`config.mk`:
```
export PLATFORM = asap7
export DESIGN_NAME = load_store_unit_flat
export DESIGN_NICKNAME = d
export VERILOG_FILES = /design/src/rtl/load_store_unit_if.sv /design/src/rtl/load_store_unit.sv /design/src/flat_wrapper.sv
export SDC_FILE = /design/constraint.sdc
export NUM_CORES = 1
export LEC_CHECK = 0
export BUFFER_PORTS_ARGS = -buffer_cell BUFx2_ASAP7_75t_R
export CORE_ASPECT_RATIO = 0.6
export CORE_MARGIN = 1
export CORE_UTILIZATION = 25
export CORNER = TC
export CTS_CLUSTER_DIAMETER = 15
export CTS_CLUSTER_SIZE = 28
export DETAILED_ROUTE_END_ITERATION = 7
export GPL_TIMING_DRIVEN = 1
export PLACE_DENSITY = 0.49
export SETUP_SLACK_MARGIN = 2.0
export SLEW_MARGIN = 0
export SYNTH_ARGS = -nofsm -noshare
export SYNTH_HDL_FRONTEND = slang
export SYNTH_SLANG_ARGS = --single-unit
```
`constraint.sdc`:
```
# times in ps, capacitances in fF
create_clock -name clk -period 290 [get_ports clk]
set_clock_uncertainty 15 [all_clocks]
set_input_delay 43.5 -clock clk [delete_from_list [all_inputs] [get_ports clk]]
set_output_delay 43.5 -clock clk [all_outputs]
set_load 1 [all_outputs]
```
`src/rtl/load_store_unit_if.sv`:
```
// Bundles the core request/response handshake and the data-memory port of the load/store unit.
// The LSU connects through the slave modport; the core and memory side use the master modport.
interface load_store_unit_if;
  logic        req_valid;
  logic        req_ready;
  logic        req_write;
  logic [1:0]  req_size;
  logic        req_signed;
  logic [31:0] req_addr;
  logic [31:0] req_wdata;

  logic        resp_valid;
  logic [31:0] resp_rdata;
  logic        resp_err;

  logic        mem_write;
  logic        mem_read;
  logic [31:0] mem_write_address;
  logic [31:0] mem_read_address;
  logic [31:0] mem_write_data;
  logic [31:0] mem_read_data;

  modport master (
    output req_valid, req_write, req_size, req_signed, req_addr, req_wdata, mem_read_data,
    input  req_ready, resp_valid, resp_rdata, resp_err,
           mem_write, mem_read, mem_write_address, mem_read_address, mem_write_data
  );

  modport slave (
    input  req_valid, req_write, req_size, req_signed, req_addr, req_wdata, mem_read_data,
    output req_ready, resp_valid, resp_rdata, resp_err,
           mem_write, mem_read, mem_write_address, mem_read_address, mem_write_data
  );
endinterface

```
`src/rtl/load_store_unit.sv`:
```
// Byte/half/word load-store unit in front of a word-only data memory.
// Sub-word stores read-modify-write; loads are lane-aligned and sign/zero extended.
module load_store_unit #(
  parameter int IDX_W = 3
) (
  input logic            clk,
  input logic            reset,
  load_store_unit_if.slave bus
);

  typedef enum logic [2:0] {IDLE, LD, RMW_RD, WR, RSP} state_t;

  state_t           state;
  logic [1:0]       size_q;
  logic             signed_q;
  logic [1:0]       lane_q;
  logic [IDX_W-1:0] idx_q;
  logic [15:0]      wdata_q;

  logic        err_in;
  logic [31:0] idx_in;
  logic [31:0] idx_word;
  logic [7:0]  ld_byte;
  logic [15:0] ld_half;
  logic [31:0] ld_ext;
  logic [31:0] merged;
  logic        unused_addr;

  assign unused_addr = ^bus.req_addr[31:IDX_W+2];

  always_comb begin
    err_in = (bus.req_size == 2'b11) ||
             (bus.req_size == 2'b01 && bus.req_addr[0]) ||
             (bus.req_size == 2'b10 && bus.req_addr[1:0] != 2'b00);
    idx_in   = {{(32-IDX_W){1'b0}}, bus.req_addr[IDX_W+1:2]};
    idx_word = {{(32-IDX_W){1'b0}}, idx_q};
  end

  // Lane extraction for loads and lane replacement for RMW stores, both from the live read data
  always_comb begin
    ld_byte = bus.mem_read_data[{lane_q, 3'b000} +: 8];
    ld_half = bus.mem_read_data[{lane_q[1], 4'b0000} +: 16];
    case (size_q)
      2'b00:   ld_ext = {{24{signed_q & ld_byte[7]}}, ld_byte};
      2'b01:   ld_ext = {{16{signed_q & ld_half[15]}}, ld_half};
      default: ld_ext = bus.mem_read_data;
    endcase
    merged = bus.mem_read_data;
    if (size_q == 2'b00) begin
      merged[{lane_q, 3'b000} +: 8] = wdata_q[7:0];
    end else begin
      merged[{lane_q[1], 4'b0000} +: 16] = wdata_q;
    end
  end

  always_ff @(posedge clk) begin
    if (reset) begin
      state                 <= IDLE;
      size_q                <= 2'b00;
      signed_q              <= 1'b0;
      lane_q                <= 2'b00;
      idx_q                 <= '0;
      wdata_q               <= 16'h0;
      bus.req_ready         <= 1'b1;
      bus.resp_valid        <= 1'b0;
      bus.resp_rdata        <= 32'h0;
      bus.resp_err          <= 1'b0;
      bus.mem_write         <= 1'b0;
      bus.mem_read          <= 1'b0;
      bus.mem_write_address <= 32'h0;
      bus.mem_read_address  <= 32'h0;
      bus.mem_write_data    <= 32'h0;
    end else begin
      bus.resp_valid <= 1'b0;
      case (state)
        IDLE: begin
          if (bus.req_valid && bus.req_ready) begin
            size_q        <= bus.req_size;
            signed_q      <= bus.req_signed;
            lane_q        <= bus.req_addr[1:0];
            idx_q         <= bus.req_addr[IDX_W+1:2];
            wdata_q       <= bus.req_wdata[15:0];
            bus.req_ready <= 1'b0;
            if (err_in) begin
              state          <= RSP;
              bus.resp_valid <= 1'b1;
              bus.resp_err   <= 1'b1;
              bus.resp_rdata <= 32'h0;
            end else if (!bus.req_write) begin
              state                <= LD;
              bus.mem_read         <= 1'b1;
              bus.mem_read_address <= idx_in;
            end else if (bus.req_size == 2'b10) begin
              state                 <= WR;
              bus.mem_write         <= 1'b1;
              bus.mem_write_address <= idx_in;
              bus.mem_write_data    <= bus.req_wdata;
            end else begin
              state                <= RMW_RD;
              bus.mem_read         <= 1'b1;
              bus.mem_read_address <= idx_in;
            end
          end
        end
        LD: begin
          state                <= RSP;
          bus.mem_read         <= 1'b0;
          bus.mem_read_address <= 32'h0;
          bus.resp_valid       <= 1'b1;
          bus.resp_err         <= 1'b0;
          bus.resp_rdata       <= ld_ext;
        end
        RMW_RD: begin
          state                 <= WR;
          bus.mem_read          <= 1'b0;
          bus.mem_read_address  <= 32'h0;
          bus.mem_write         <= 1'b1;
          bus.mem_write_address <= idx_word;
          bus.mem_write_data    <= merged;
        end
        WR: begin
          state                 <= RSP;
          bus.mem_write         <= 1'b0;
          bus.mem_write_address <= 32'h0;
          bus.mem_write_data    <= 32'h0;
          bus.resp_valid        <= 1'b1;
          bus.resp_err          <= 1'b0;
          bus.resp_rdata        <= 32'h0;
        end
        RSP: begin
          state          <= IDLE;
          bus.req_ready  <= 1'b1;
          bus.resp_err   <= 1'b0;
          bus.resp_rdata <= 32'h0;
        end
        default: begin
          state         <= IDLE;
          bus.req_ready <= 1'b1;
        end
      endcase
    end
  end

endmodule

```
`src/flat_wrapper.sv`:
```
// flat-port wrapper written by rule: the top's interface ports become plain ports
module load_store_unit_flat 
#(
  parameter int IDX_W = 3
)
  (clk, reset, bus_req_valid, bus_req_write, bus_req_size, bus_req_signed, bus_req_addr, bus_req_wdata, bus_mem_read_data, bus_req_ready, bus_resp_valid, bus_resp_rdata, bus_resp_err, bus_mem_write, bus_mem_read, bus_mem_write_address, bus_mem_read_address, bus_mem_write_data);
  load_store_unit_if bus_i ();
  input logic clk;
  input logic reset;
  input wire logic [$bits(bus_i.req_valid)-1:0] bus_req_valid;
  input wire logic [$bits(bus_i.req_write)-1:0] bus_req_write;
  input wire logic [$bits(bus_i.req_size)-1:0] bus_req_size;
  input wire logic [$bits(bus_i.req_signed)-1:0] bus_req_signed;
  input wire logic [$bits(bus_i.req_addr)-1:0] bus_req_addr;
  input wire logic [$bits(bus_i.req_wdata)-1:0] bus_req_wdata;
  input wire logic [$bits(bus_i.mem_read_data)-1:0] bus_mem_read_data;
  output wire logic [$bits(bus_i.req_ready)-1:0] bus_req_ready;
  output wire logic [$bits(bus_i.resp_valid)-1:0] bus_resp_valid;
  output wire logic [$bits(bus_i.resp_rdata)-1:0] bus_resp_rdata;
  output wire logic [$bits(bus_i.resp_err)-1:0] bus_resp_err;
  output wire logic [$bits(bus_i.mem_write)-1:0] bus_mem_write;
  output wire logic [$bits(bus_i.mem_read)-1:0] bus_mem_read;
  output wire logic [$bits(bus_i.mem_write_address)-1:0] bus_mem_write_address;
  output wire logic [$bits(bus_i.mem_read_address)-1:0] bus_mem_read_address;
  output wire logic [$bits(bus_i.mem_write_data)-1:0] bus_mem_write_data;
  assign bus_i.req_valid = bus_req_valid;
  assign bus_i.req_write = bus_req_write;
  assign bus_i.req_size = bus_req_size;
  assign bus_i.req_signed = bus_req_signed;
  assign bus_i.req_addr = bus_req_addr;
  assign bus_i.req_wdata = bus_req_wdata;
  assign bus_i.mem_read_data = bus_mem_read_data;
  assign bus_req_ready = bus_i.req_ready;
  assign bus_resp_valid = bus_i.resp_valid;
  assign bus_resp_rdata = bus_i.resp_rdata;
  assign bus_resp_err = bus_i.resp_err;
  assign bus_mem_write = bus_i.mem_write;
  assign bus_mem_read = bus_i.mem_read;
  assign bus_mem_write_address = bus_i.mem_write_address;
  assign bus_mem_read_address = bus_i.mem_read_address;
  assign bus_mem_write_data = bus_i.mem_write_data;
  load_store_unit #(.IDX_W(IDX_W)) u_core (.clk(clk), .reset(reset), .bus(bus_i));
endmodule
```
# After elaboration in Yosys (flattened, before gate mapping)
# Index checks and enable logic that the tools add are counted.
# totals
register_bits,160
wordCells,108
output_inout_bits,133
# classes
bitwise,3
n_reduce_logical,23
mux,45
add_sub_neg,2
n_shift,6
n_eq_ne,14
# op_table
cell,count
2-to-1 mux 32 bit,15
one-hot mux 32 bit (3 select lines),3
one-hot mux 32 bit (2 select lines),2
bitwise mux 32 bit,2
variable shift 16 x 7 -> 32 bit (first input constant),1
variable shift 8 x 7 -> 32 bit (first input constant),1
indexed part select 16 x 7 -> 32 bit,1
indexed part select 32 x 6 -> 16 bit,1
indexed part select 32 x 6 -> 8 bit,1
indexed part select 8 x 7 -> 32 bit,1
2-to-1 mux 1 bit,14
negator 5 -> 7 bit,2
2-to-1 mux 3 bit,3
one-hot mux 3 bit (3 select lines),1
one-hot mux 1 bit (2 select lines),4
== test 3 x 2 -> 1 bit (second input constant),2
!= test 2 x 1 -> 1 bit (second input constant),3
AND reduction 3 bit,2
nonzero test 2 bit,3
nonzero test 3 bit,2
OR reduction 2 bit,3
OR reduction 3 bit,2
AND reduction 5 bit,1
== test 2 x 1 -> 1 bit (second input constant),2
14 further kinds,21

# Longest topological paths before layout
# Gate-level depths: netlist of the first run.
# depth
ltp_word,7
ltp_mapped,7
depth_no_buf,5

# Worst setup path before layout of the first run
# Ideal clock, no wire load.
# synth_path
path_type,register to register
startpoint,reg u_core.state[0]
endpoint,reg u_core.bus.resp_rdata[21] (netlist name)
path_stages_with_launch,8
path_slack_ps,-13.6
arrival_time_ps,268.2
n_path_buf,2
period_less_slack_ps,303.6
path_cell_list,DFFHQNx1 > INVx2 > AND3x1 > BUFx2 > NAND2x2 > AOI211x1 > BUFx6f > AO221x1
# synth_between
elab_chain_len,4
elab_cells_between_ends,10
# synth_rtl
element,line_no,rtl
"start, declared",load_store_unit.sv:13,state_t state;
"start signal, assigned",load_store_unit.sv:58,state <= IDLE;
"start signal, assigned",load_store_unit.sv:85,state <= RSP;
"start signal, assigned",load_store_unit.sv:90,state <= LD;
== test 3 bit or == test 3 x 2 -> 1 bit (tied branches),load_store_unit.sv:75,case (state)
OR reduction 2 bit (no source line),n/a,
nonzero test 3 bit (no source line),n/a,
AND reduction 3 bit (no source line),n/a,
# Parallel ways exist; a longest one is shown, timed or not.
# A chain may end at the register's enable or synchronous reset.

# Worst setup path in the final report of the first run
# layout_path
startpoint,reg u_core.lane_q[1]
endpoint,reg u_core.bus.mem_write_data[27] (netlist name)
# layout_between
elab_chain_len,5
elab_cells_between_ends,10
# layout_rtl
element,line_no,rtl
"start, declared",load_store_unit.sv:16,logic [1:0] lane_q;
"start signal, assigned",load_store_unit.sv:80,lane_q <= bus.req_addr[1:0];
"negator 5 -> 7 bit, on equally long branches","load_store_unit.sv:52, load_store_unit.sv:50",
indexed part select 16 x 7 -> 32 bit (tied with other cells),load_store_unit.sv:52,"merged[{lane_q[1], 4'b0000} +: 16] = wdata_q;"
"bitwise mux 32 bit, on equally long branches","load_store_unit.sv:52, load_store_unit.sv:50",
2-to-1 mux 32 bit (*),load_store_unit.sv:49,if (size_q == 2'b00) begin
one-hot mux 32 bit (3 select lines) (*),load_store_unit.sv:75,
# Mark *: on every way between the ends. The rest lies on a longest branch, timed or not.

==> summary.txt, run 1 <==
Floorplanning
  • Core Area: 348 sq um
  • Rows: 53
  • Die area: 438 sq um
  • Die width: 26.4 um
  • Chip height: 16.6 um
  • Initial Utilization: 25.6%
  • I/O pin cnt: 236

Min path
  • Hold crit path type: in -> reg
  • WHS Path Cells: 2
  • Hold Startpoint: bus_mem_read_data[21]
  • Hold Path End: u_core.bus.resp_rdata[21]$_SDFFE_PP0P_

Yosys
  • Synth warnings: 1
  • Yosys reg bits: 102
  • Largest family of logic cells by synthesized area: compound AO/OA/AOI/OAI gates
  • Compound-Gate Fraction of Synth Area: between 30% and 40%
  • Post-synthesis simple-gate area fraction: about an eighth
  • Seq/Total Area, Yosys: 33.4%
  • XOR/XNOR share of the synthesized area: 0%
  • Cell Area, Synth: between 80 and 90 sq um
  • Mapped Cells: 749
  • Adder-Cell Fraction of Synth Area: 0%
  • Number of library cell types mapped by synthesis: 34
  • Syn_area_per_cell: 0.119 sq um

Clock network
  • Clk slew on worst S/H paths: between 15 and 20 ps
  • CTS tree: built
  • Clock latency reported for the late side of the worst-skew pair: 59 ps
  • CTS max path bufs: 2
  • Clock sinks: 102
  • H-tree lvl count: 3
  • CTS buffer count: 9
  • CTS root buffer: BUFx8

Final layout
  • Non-Filler Instances: 1,036
  • Synth-to-Final Area Change: 19.8%
  • Antenna diodes: 0
  • Final Util: 30.7%
  • Share of cells above drive strength 1: 45.2%
  • Fin nets: roughly 1,000

Setup path
  • CP Class: reg -> reg
  • R2r startpoint: u_core.lane_q[1]$_SDFFE_PP0P_
  • Reg-to-reg setup timing slack: about 4 ps
  • R2R depth: 6
  • Crit-path max FO: 20
  • Crit end category: flop
  • Startpoint Class: flop
  • Worst endpoint required time: 319 ps
  • R2r endpoint: u_core.bus.mem_write_data[27]$_SDFFE_PP0P_
  • Arrival @ worst endpoint: 315 ps

Timing
  • Period minus WS final: roughly 290 ps
  • # setup viols final: 0
  • Worst rel slew slack: 66.8%
  • Worst Max-Slew Pin Slew: 106 ps
  • RSZ-0062 raised after global routing: true
  • Setup Total Neg Slack: 0 ps
  • Hold Vio Cnt, Final: 0
  • PnR worst setup slack: about 4.0 ps
  • Final slew viol count: 0
  • Final period utilization: 98.6%
  • Max Clock Freq: between 3 and 4 GHz

Route
  • DRC errors left: 0
  • DRT iter0 DRCs: 238
  • Drt total wl: 3010 um
  • DR vias/cell: between 7 and 8
  • Via count: 8,006
  • Antenna viol nets, final: 0
  • Average wire per standard cell: 2.91 um
  • Drt first pass iters: 4

Place
  • GPL Wtd Cong: 0.589
  • Post-place setup slack: 2.60 ps
  • Inst Count DP: 990
  • DP HPWL: 2270 um
  • Port Buffer Count: 150

GRT
  • First-pass GRT wire length: 4150 um
  • Largest net degree at the start of global routing: between 40 and 50
  • Vias in the first global route: 6,797
  • All-Layer GR Usage: 7.86%
  • GRT overflow: 0

Power
  • Power Density: 11,500 nW/um^2
  • Leak: 98.0 nW
  • Final Power: between 1 and 1.5 mW
  • Peak supply drop: 0.00304 V

Job
  • Maxcap violations: 0

Run status
  • Status: finished, final reports clean
-- synth_stat cells, drive strengths merged --
master | count | area, sq um
AO22 | 1 | 0.131
AOI211 | 12 | 2.10
AO221 | 33 | 4.81
TIELO | 1 | 0.0437
AND4 | 1 | 0.102
OA222 | 7 | 1.22
AND5 | 1 | 0.117
OA211 | 83 | 9.68
AO32 | 15 | 1.75
OA31 | 1 | 0.219
OAI22 | 9 | 1.31
OR3 | 22 | 1.92
AND2 | 18 | 1.57
OR2 | 13 | 1.14
AO21 | 55 | 4.81
AOI22 | 2 | 0.292
AOI21 | 11 | 1.28
AOI221 | 2 | 0.408
OA21 | 50 | 5.10
AND3 | 12 | 1.05
OR4 | 2 | 0.204
DFFHQN | 102 | 29.7
NOR2 | 14 | 1.22
BUF | 113 | 8.56
OAI21 | 8 | 0.933
INV | 112 | 5.03
NAND2 | 49 | 4.34
-- sequential cells by signal, indices dropped and copies added, names as in the netlist --
register,count
u_core.bus.mem_read,1
u_core.size_q,2
u_core.idx_q,3
u_core.state,3
u_core.bus.mem_read_address,3
u_core.bus.mem_write_data,32
u_core.bus.resp_rdata,32
u_core.bus.resp_valid,1
u_core.bus.mem_write,1
u_core.bus.req_ready,1
u_core.lane_q,2
u_core.signed_q,1
u_core.bus.mem_write_address,3
u_core.bus.resp_err,1
u_core.wdata_q,16
-- layer usage --
layer	vias to the layer above	wire [um]	global-route usage, %
M1	2882	-	-
M2	4352	1430	21.1
M3	604	1120	11.8
M4	168	316	3.58
M5	0	146	2.71
M6	0	0	0
M7	-	0	0
-- worst max path at each step --
stage | start | endpoint | slack (ps) | cells after the start
detailed placement | u_core.state[2]$_SDFFE_PP0P_ | u_core.bus.mem_write_data[31]$_SDFFE_PP0P_ | 3 | 6
CTS | u_core.state[0]$_SDFFE_PP0P_ | u_core.bus.mem_write_data[1]$_SDFFE_PP0P_ | 1 | 5
finish | u_core.lane_q[1]$_SDFFE_PP0P_ | u_core.bus.mem_write_data[27]$_SDFFE_PP0P_ | 4 | 6
global route | u_core.state[2]$_SDFFE_PP0P_ | u_core.bus.mem_write_data[29]$_SDFFE_PP0P_ | -3 | 6
floorplan | u_core.state[0]$_SDFFE_PP0P_ | u_core.bus.resp_rdata[21]$_SDFFE_PP0P_ | -8 | 7
global placement | u_core.state[2]$_SDFFE_PP0P_ | u_core.bus.mem_write_data[31]$_SDFFE_PP0P_ | 2 | 6
-- cells in the final DEF, fill, tap and decap left out, types with 12 or more instances in the layout --
master    synthesis  routed
OR3x1            22      22
INVx1           109     108
OA211x2          83      83
OR2x2            13      13
DFFHQNx1        102     100
NOR2x1           14      14
AO32x1           15      14
BUFx2           109     171
OA21x2           50      50
AOI211x1         12      12
BUFx6f            1      19
AO221x1          33      33
BUFx3             1      30
TIELOx1           1      58
AND2x2           18      17
NAND2x1          48      48
AO21x1           55      53
-- where the power goes --
group / switching [mW] / total [mW] / internal (mW)
registers: 0.0290 / 0.501 / 0.472
logic: 0.228 / 0.438 / 0.210
clock network: 0.149 / 0.294 / 0.145
total: 0.405 / 1.23 / 0.827
-- cells by family after synthesis --
kind of cell,Yosys count
compound gates,289
buf+inv,225
other cells,1
flops,102
simple gates,132
-- what timing repair did --
| action | CTS | global route |
|---|---|---|
| hold endpoints to repair | 20 | 0 |
| pin swaps | 0 | 6 |
| cloned | 0 | 3 |
| resized for setup | 1 | 15 |
| setup buffers | 2 | 5 |
| setup endpoints to repair | 10 | 48 |
| hold buffers | 20 | 0 |
-- worst max-delay path, stage by stage (launching register included) --
cell	delay (ps)
DFFHQNx2	77
BUFx6f	35
NAND2x1	12
OA211x2	40
OR3x1	32
OA211x2	39
AOI211x1	14
-- through the flow --
step | hold slack [ps] | cell area [sq um]
finish | 2.92 | 107
floorplan | 35.5 | 91.6
global route | 0.115 | 107
CTS | 0.0350 | 106
detailed placement | 37.2 | 102
global placement | 37.1 | 102
-- cell type report --
| cell class | instances | area [sq um] |
|---|---|---|
| fillers | 1708 | 241 |
| multi-input cells | 422 | 46.1 |
| flip-flops and latches | 102 | 29.8 |
| repair buffers | 220 | 17.9 |
| inverters | 112 | 5.04 |
| well taps | 106 | 3.09 |
| tie cells | 58 | 2.54 |
| clock buffers | 14 | 2.20 |
| clock inverters | 2 | 0.146 |
(Power assumes the default switching activity.)
==> run 2, diff against run 1 <==
--- a/config.mk
+++ b/config.mk
@@ -8,3 +8,2 @@
 export BUFFER_PORTS_ARGS = -buffer_cell BUFx2_ASAP7_75t_R
-export CORE_ASPECT_RATIO = 0.6
 export CORE_MARGIN = 1
==> constraint.sdc (replaced) <==
# times in ps, capacitances in fF
create_clock -name clk -period 290 [get_ports clk]
set_clock_uncertainty 15 [all_clocks]
set_input_delay 29 -clock clk [delete_from_list [all_inputs] [get_ports clk]]
set_output_delay 29 -clock clk [all_outputs]
set_load 1 [all_outputs]
==> summary.txt, run 2 (same netlist as run 1, synthesis figures left out) <==
Setup path
  • Startpoint Class: flop (unchanged)
  • R2r endpoint: u_core.bus.resp_rdata[31]$_SDFFE_PP0P_ (was u_core.bus.mem_write_data[27]$_SDFFE_PP0P_)
  • Crit-path max FO: 8 (was 20)
  • Critical-path cell list: BUFx6f, BUFx12f, OA21x2, OR3x1, AOI211x1, BUFx3, AO221x1 (was BUFx6f, NAND2x1, OA211x2, OR3x1, OA211x2, AOI211x1)
  • Cell depth of the worst setup path: 7 (was 6)
  • Arrival @ worst endpoint: 331 ps (was 315 ps)
  • Reg-to-reg setup timing slack: 0.05 ps (was 4 ps)
  • R2r startpoint: u_core.lane_q[1]$_SDFFE_PP0P_ (unchanged)
  • CP Class: reg -> reg (unchanged)
  • Cell family with most CP delay: buffers and inverters (was compound AO/OA/AOI/OAI gates)
  • Largest stage delay, worst path: 73 ps (was 77 ps)
  • Critical Path Start: u_core.lane_q[1]$_SDFFE_PP0P_ (unchanged)
  • Slowest cell on crit path: DFFHQNx2 (unchanged)
  • R2R depth: 7 (was 6)
  • CP bufs+invs: 3 (was 1)
  • Crit end category: flop (unchanged)
  • Worst endpoint required time: 331 ps (was 319 ps)
  • Setup crit end: u_core.bus.resp_rdata[31]$_SDFFE_PP0P_ (was u_core.bus.mem_write_data[27]$_SDFFE_PP0P_)

Floorplanning
  • Die area: 436 sq um (was 438 sq um)
  • I/O pin cnt: 236 (unchanged)
  • Die width: 20.9 um (was 26.4 um)
  • Rows: 69 (was 53)
  • Initial Utilization: 25.4% (was 25.6%)
  • Chip height: 20.9 um (was 16.6 um)
  • Core Area: 351 sq um (was 348 sq um)

Final layout
  • Antenna diodes: 0 (unchanged)
  • Most frequent cells in the layout: BUFx2 (274), INVx1 (105), DFFHQNx1 (100) (was BUFx2 (171), INVx1 (108), DFFHQNx1 (100))
  • Final Cell Area: 118 sq um (was 107 sq um)
  • Final Util: 33.5% (was 30.7%)
  • Share of cells above drive strength 1: 51.5% (was 45.2%)
  • Synth-to-Final Area Change: 31.9% (was 19.8%)
  • Most common cell after layout, fill and taps aside: BUFx2 (unchanged)
  • Largest registers: u_core.bus.mem_write_data (32), u_core.bus.resp_rdata (32), u_core.wdata_q (16) (unchanged)
  • Fin nets: 1,148 (was 1,028)
  • Non-Filler Instances: 1,188 (was 1,036)

Place
  • DP HPWL: 2100 um (was 2270 um)
  • Post-place setup slack: -3.50 ps (was 2.60 ps)
  • Placed Area: 103 sq um (was 102 sq um)
  • Port Buffer Count: 150 (unchanged)
  • Inst Count DP: 1,023 (was 990)
  • GPL Wtd Cong: 0.600 (was 0.589)

Timing
  • Worst rel slew slack: 69.3% (was 66.8%)
  • PnR worst setup slack: 0.0545 ps (was 4.00 ps)
  • # setup viols final: 0 (unchanged)
  • Period minus WS final: 290 ps (was 286 ps)
  • Final slew viol count: 0 (unchanged)
  • Final period utilization: 100% (was 98.6%)
  • Hold Vio Cnt, Final: 0 (unchanged)
  • Max Clock Freq: 3.45 GHz (was 3.50 GHz)
  • Worst Max-Slew Pin Slew: 98.4 ps (was 106 ps)
  • Setup Total Neg Slack: 0 ps (unchanged)
  • Hold slack: 4.30 ps (was 2.92 ps)
  • RSZ-0062 raised after global routing: true (unchanged)

Clock network
  • Clock sinks: 102 (unchanged)
  • H-tree lvl count: 3 (unchanged)
  • CTS buffer count: 9 (unchanged)
  • CTS root buffer: BUFx4 (was BUFx8)
  • CTS tree: built (unchanged)
  • Clk slew on worst S/H paths: 32 ps (was 19 ps)
  • CTS max path bufs: 2 (unchanged)
  • Clock latency reported for the late side of the worst-skew pair: 70 ps (was 59 ps)

Power
  • Peak supply drop: 0.00345 V (was 0.00304 V)
  • Leak: 110 nW (was 98.0 nW)
  • Power Density: 10,600 nW/um^2 (was 11,500 nW/um^2)
  • Final Power: 1.24 mW (was 1.23 mW)

Route
  • DR vias/cell: 6.84 (was 7.73)
  • Antenna viol nets, final: 0 (unchanged)
  • Drt first pass iters: 4 (unchanged)
  • Average wire per standard cell: 2.42 um (was 2.91 um)
  • Via count: 8,129 (was 8,006)
  • DRC errors left: 0 (unchanged)
  • Drt total wl: 2880 um (was 3010 um)
  • DRT iter0 DRCs: 222 (was 238)

GRT
  • All-Layer GR Usage: 7.58% (was 7.86%)
  • GRT overflow: 0 (unchanged)
  • Vias in the first global route: 7,471 (was 6,797)
  • First-pass GRT wire length: 4100 um (was 4150 um)
  • Largest net degree at the start of global routing: 49 (was 45)

Job
  • Maxcap violations: 0 (unchanged)

Run status
  • Status: finished, final reports clean (unchanged)

Min path
  • Hold crit path type: in -> reg (unchanged)
run 2: cell count changes in the layout (fill, tap and decap cells not counted), sizes merged:
cell  delta
BUF    +120
run 2: final cells by class:
class	instances	area [sq um]
flip-flops and latches	102	29.8
multi-input cells	422	46.4
fillers	1790	234
inverters	112	5.09
clock inverters	2	0.146
well taps	138	4.02
repair buffers	340	27.7
tie cells	58	2.54
clock buffers	14	1.78
run 2: timing repair:
item                                   4_1_cts  5_1_grt
setup endpoints to repair                   50       48
hold buffers                               117        3
endpoints found under the hold margin       91        3
setup buffers                                5       19
gates resized for setup                     11       23
pin swaps                                    2       12
cloned                                       1        5
run 2: how the worst min path moves through the flow:
stage | startpoint | to | slack, ps | cells past startpoint
finish | bus_req_wdata[9] | u_core.bus.mem_write_data[9]$_SDFFE_PP0P_ | 4 | 4
global route | bus_req_wdata[9] | u_core.bus.mem_write_data[9]$_SDFFE_PP0P_ | 0.1 | 4
CTS | bus_req_valid | u_core.bus.mem_write$_SDFFE_PP0P_ | 0.1 | 4
detailed placement | u_core.bus.resp_rdata[8]$_SDFFE_PP0P_ | u_core.bus.resp_rdata[8]$_SDFFE_PP0P_ | 38 | 1
global placement | u_core.bus.resp_rdata[8]$_SDFFE_PP0P_ | u_core.bus.resp_rdata[8]$_SDFFE_PP0P_ | 37 | 1
floorplan | bus_mem_read_data[21] | u_core.bus.resp_rdata[21]$_SDFFE_PP0P_ | 26 | 1
run 2: where the power goes:
group | leakage, nW | switching [mW] | internal (mW)
Clock | 2.46 | 0.142 | 0.118
Sequential | 22.7 | 0.0276 | 0.470
Combinational | 84.7 | 0.235 | 0.251
run 2: worst min-delay path, delay by kind of cell:
| family | cells | cell delay [ps] |
|---|---|---|
| compound gates | 2 | 42 |
| buf+inv | 2 | 34 |
run 2: per-layer routing:
layer	global-route usage, %	vias up	routed length (um)
M7	0	-	0
M6	0	0	0
M2	17.5	4398	1200
M3	14.6	472	1320
M5	2.57	0	131
M1	-	3122	-
M4	2.39	137	222
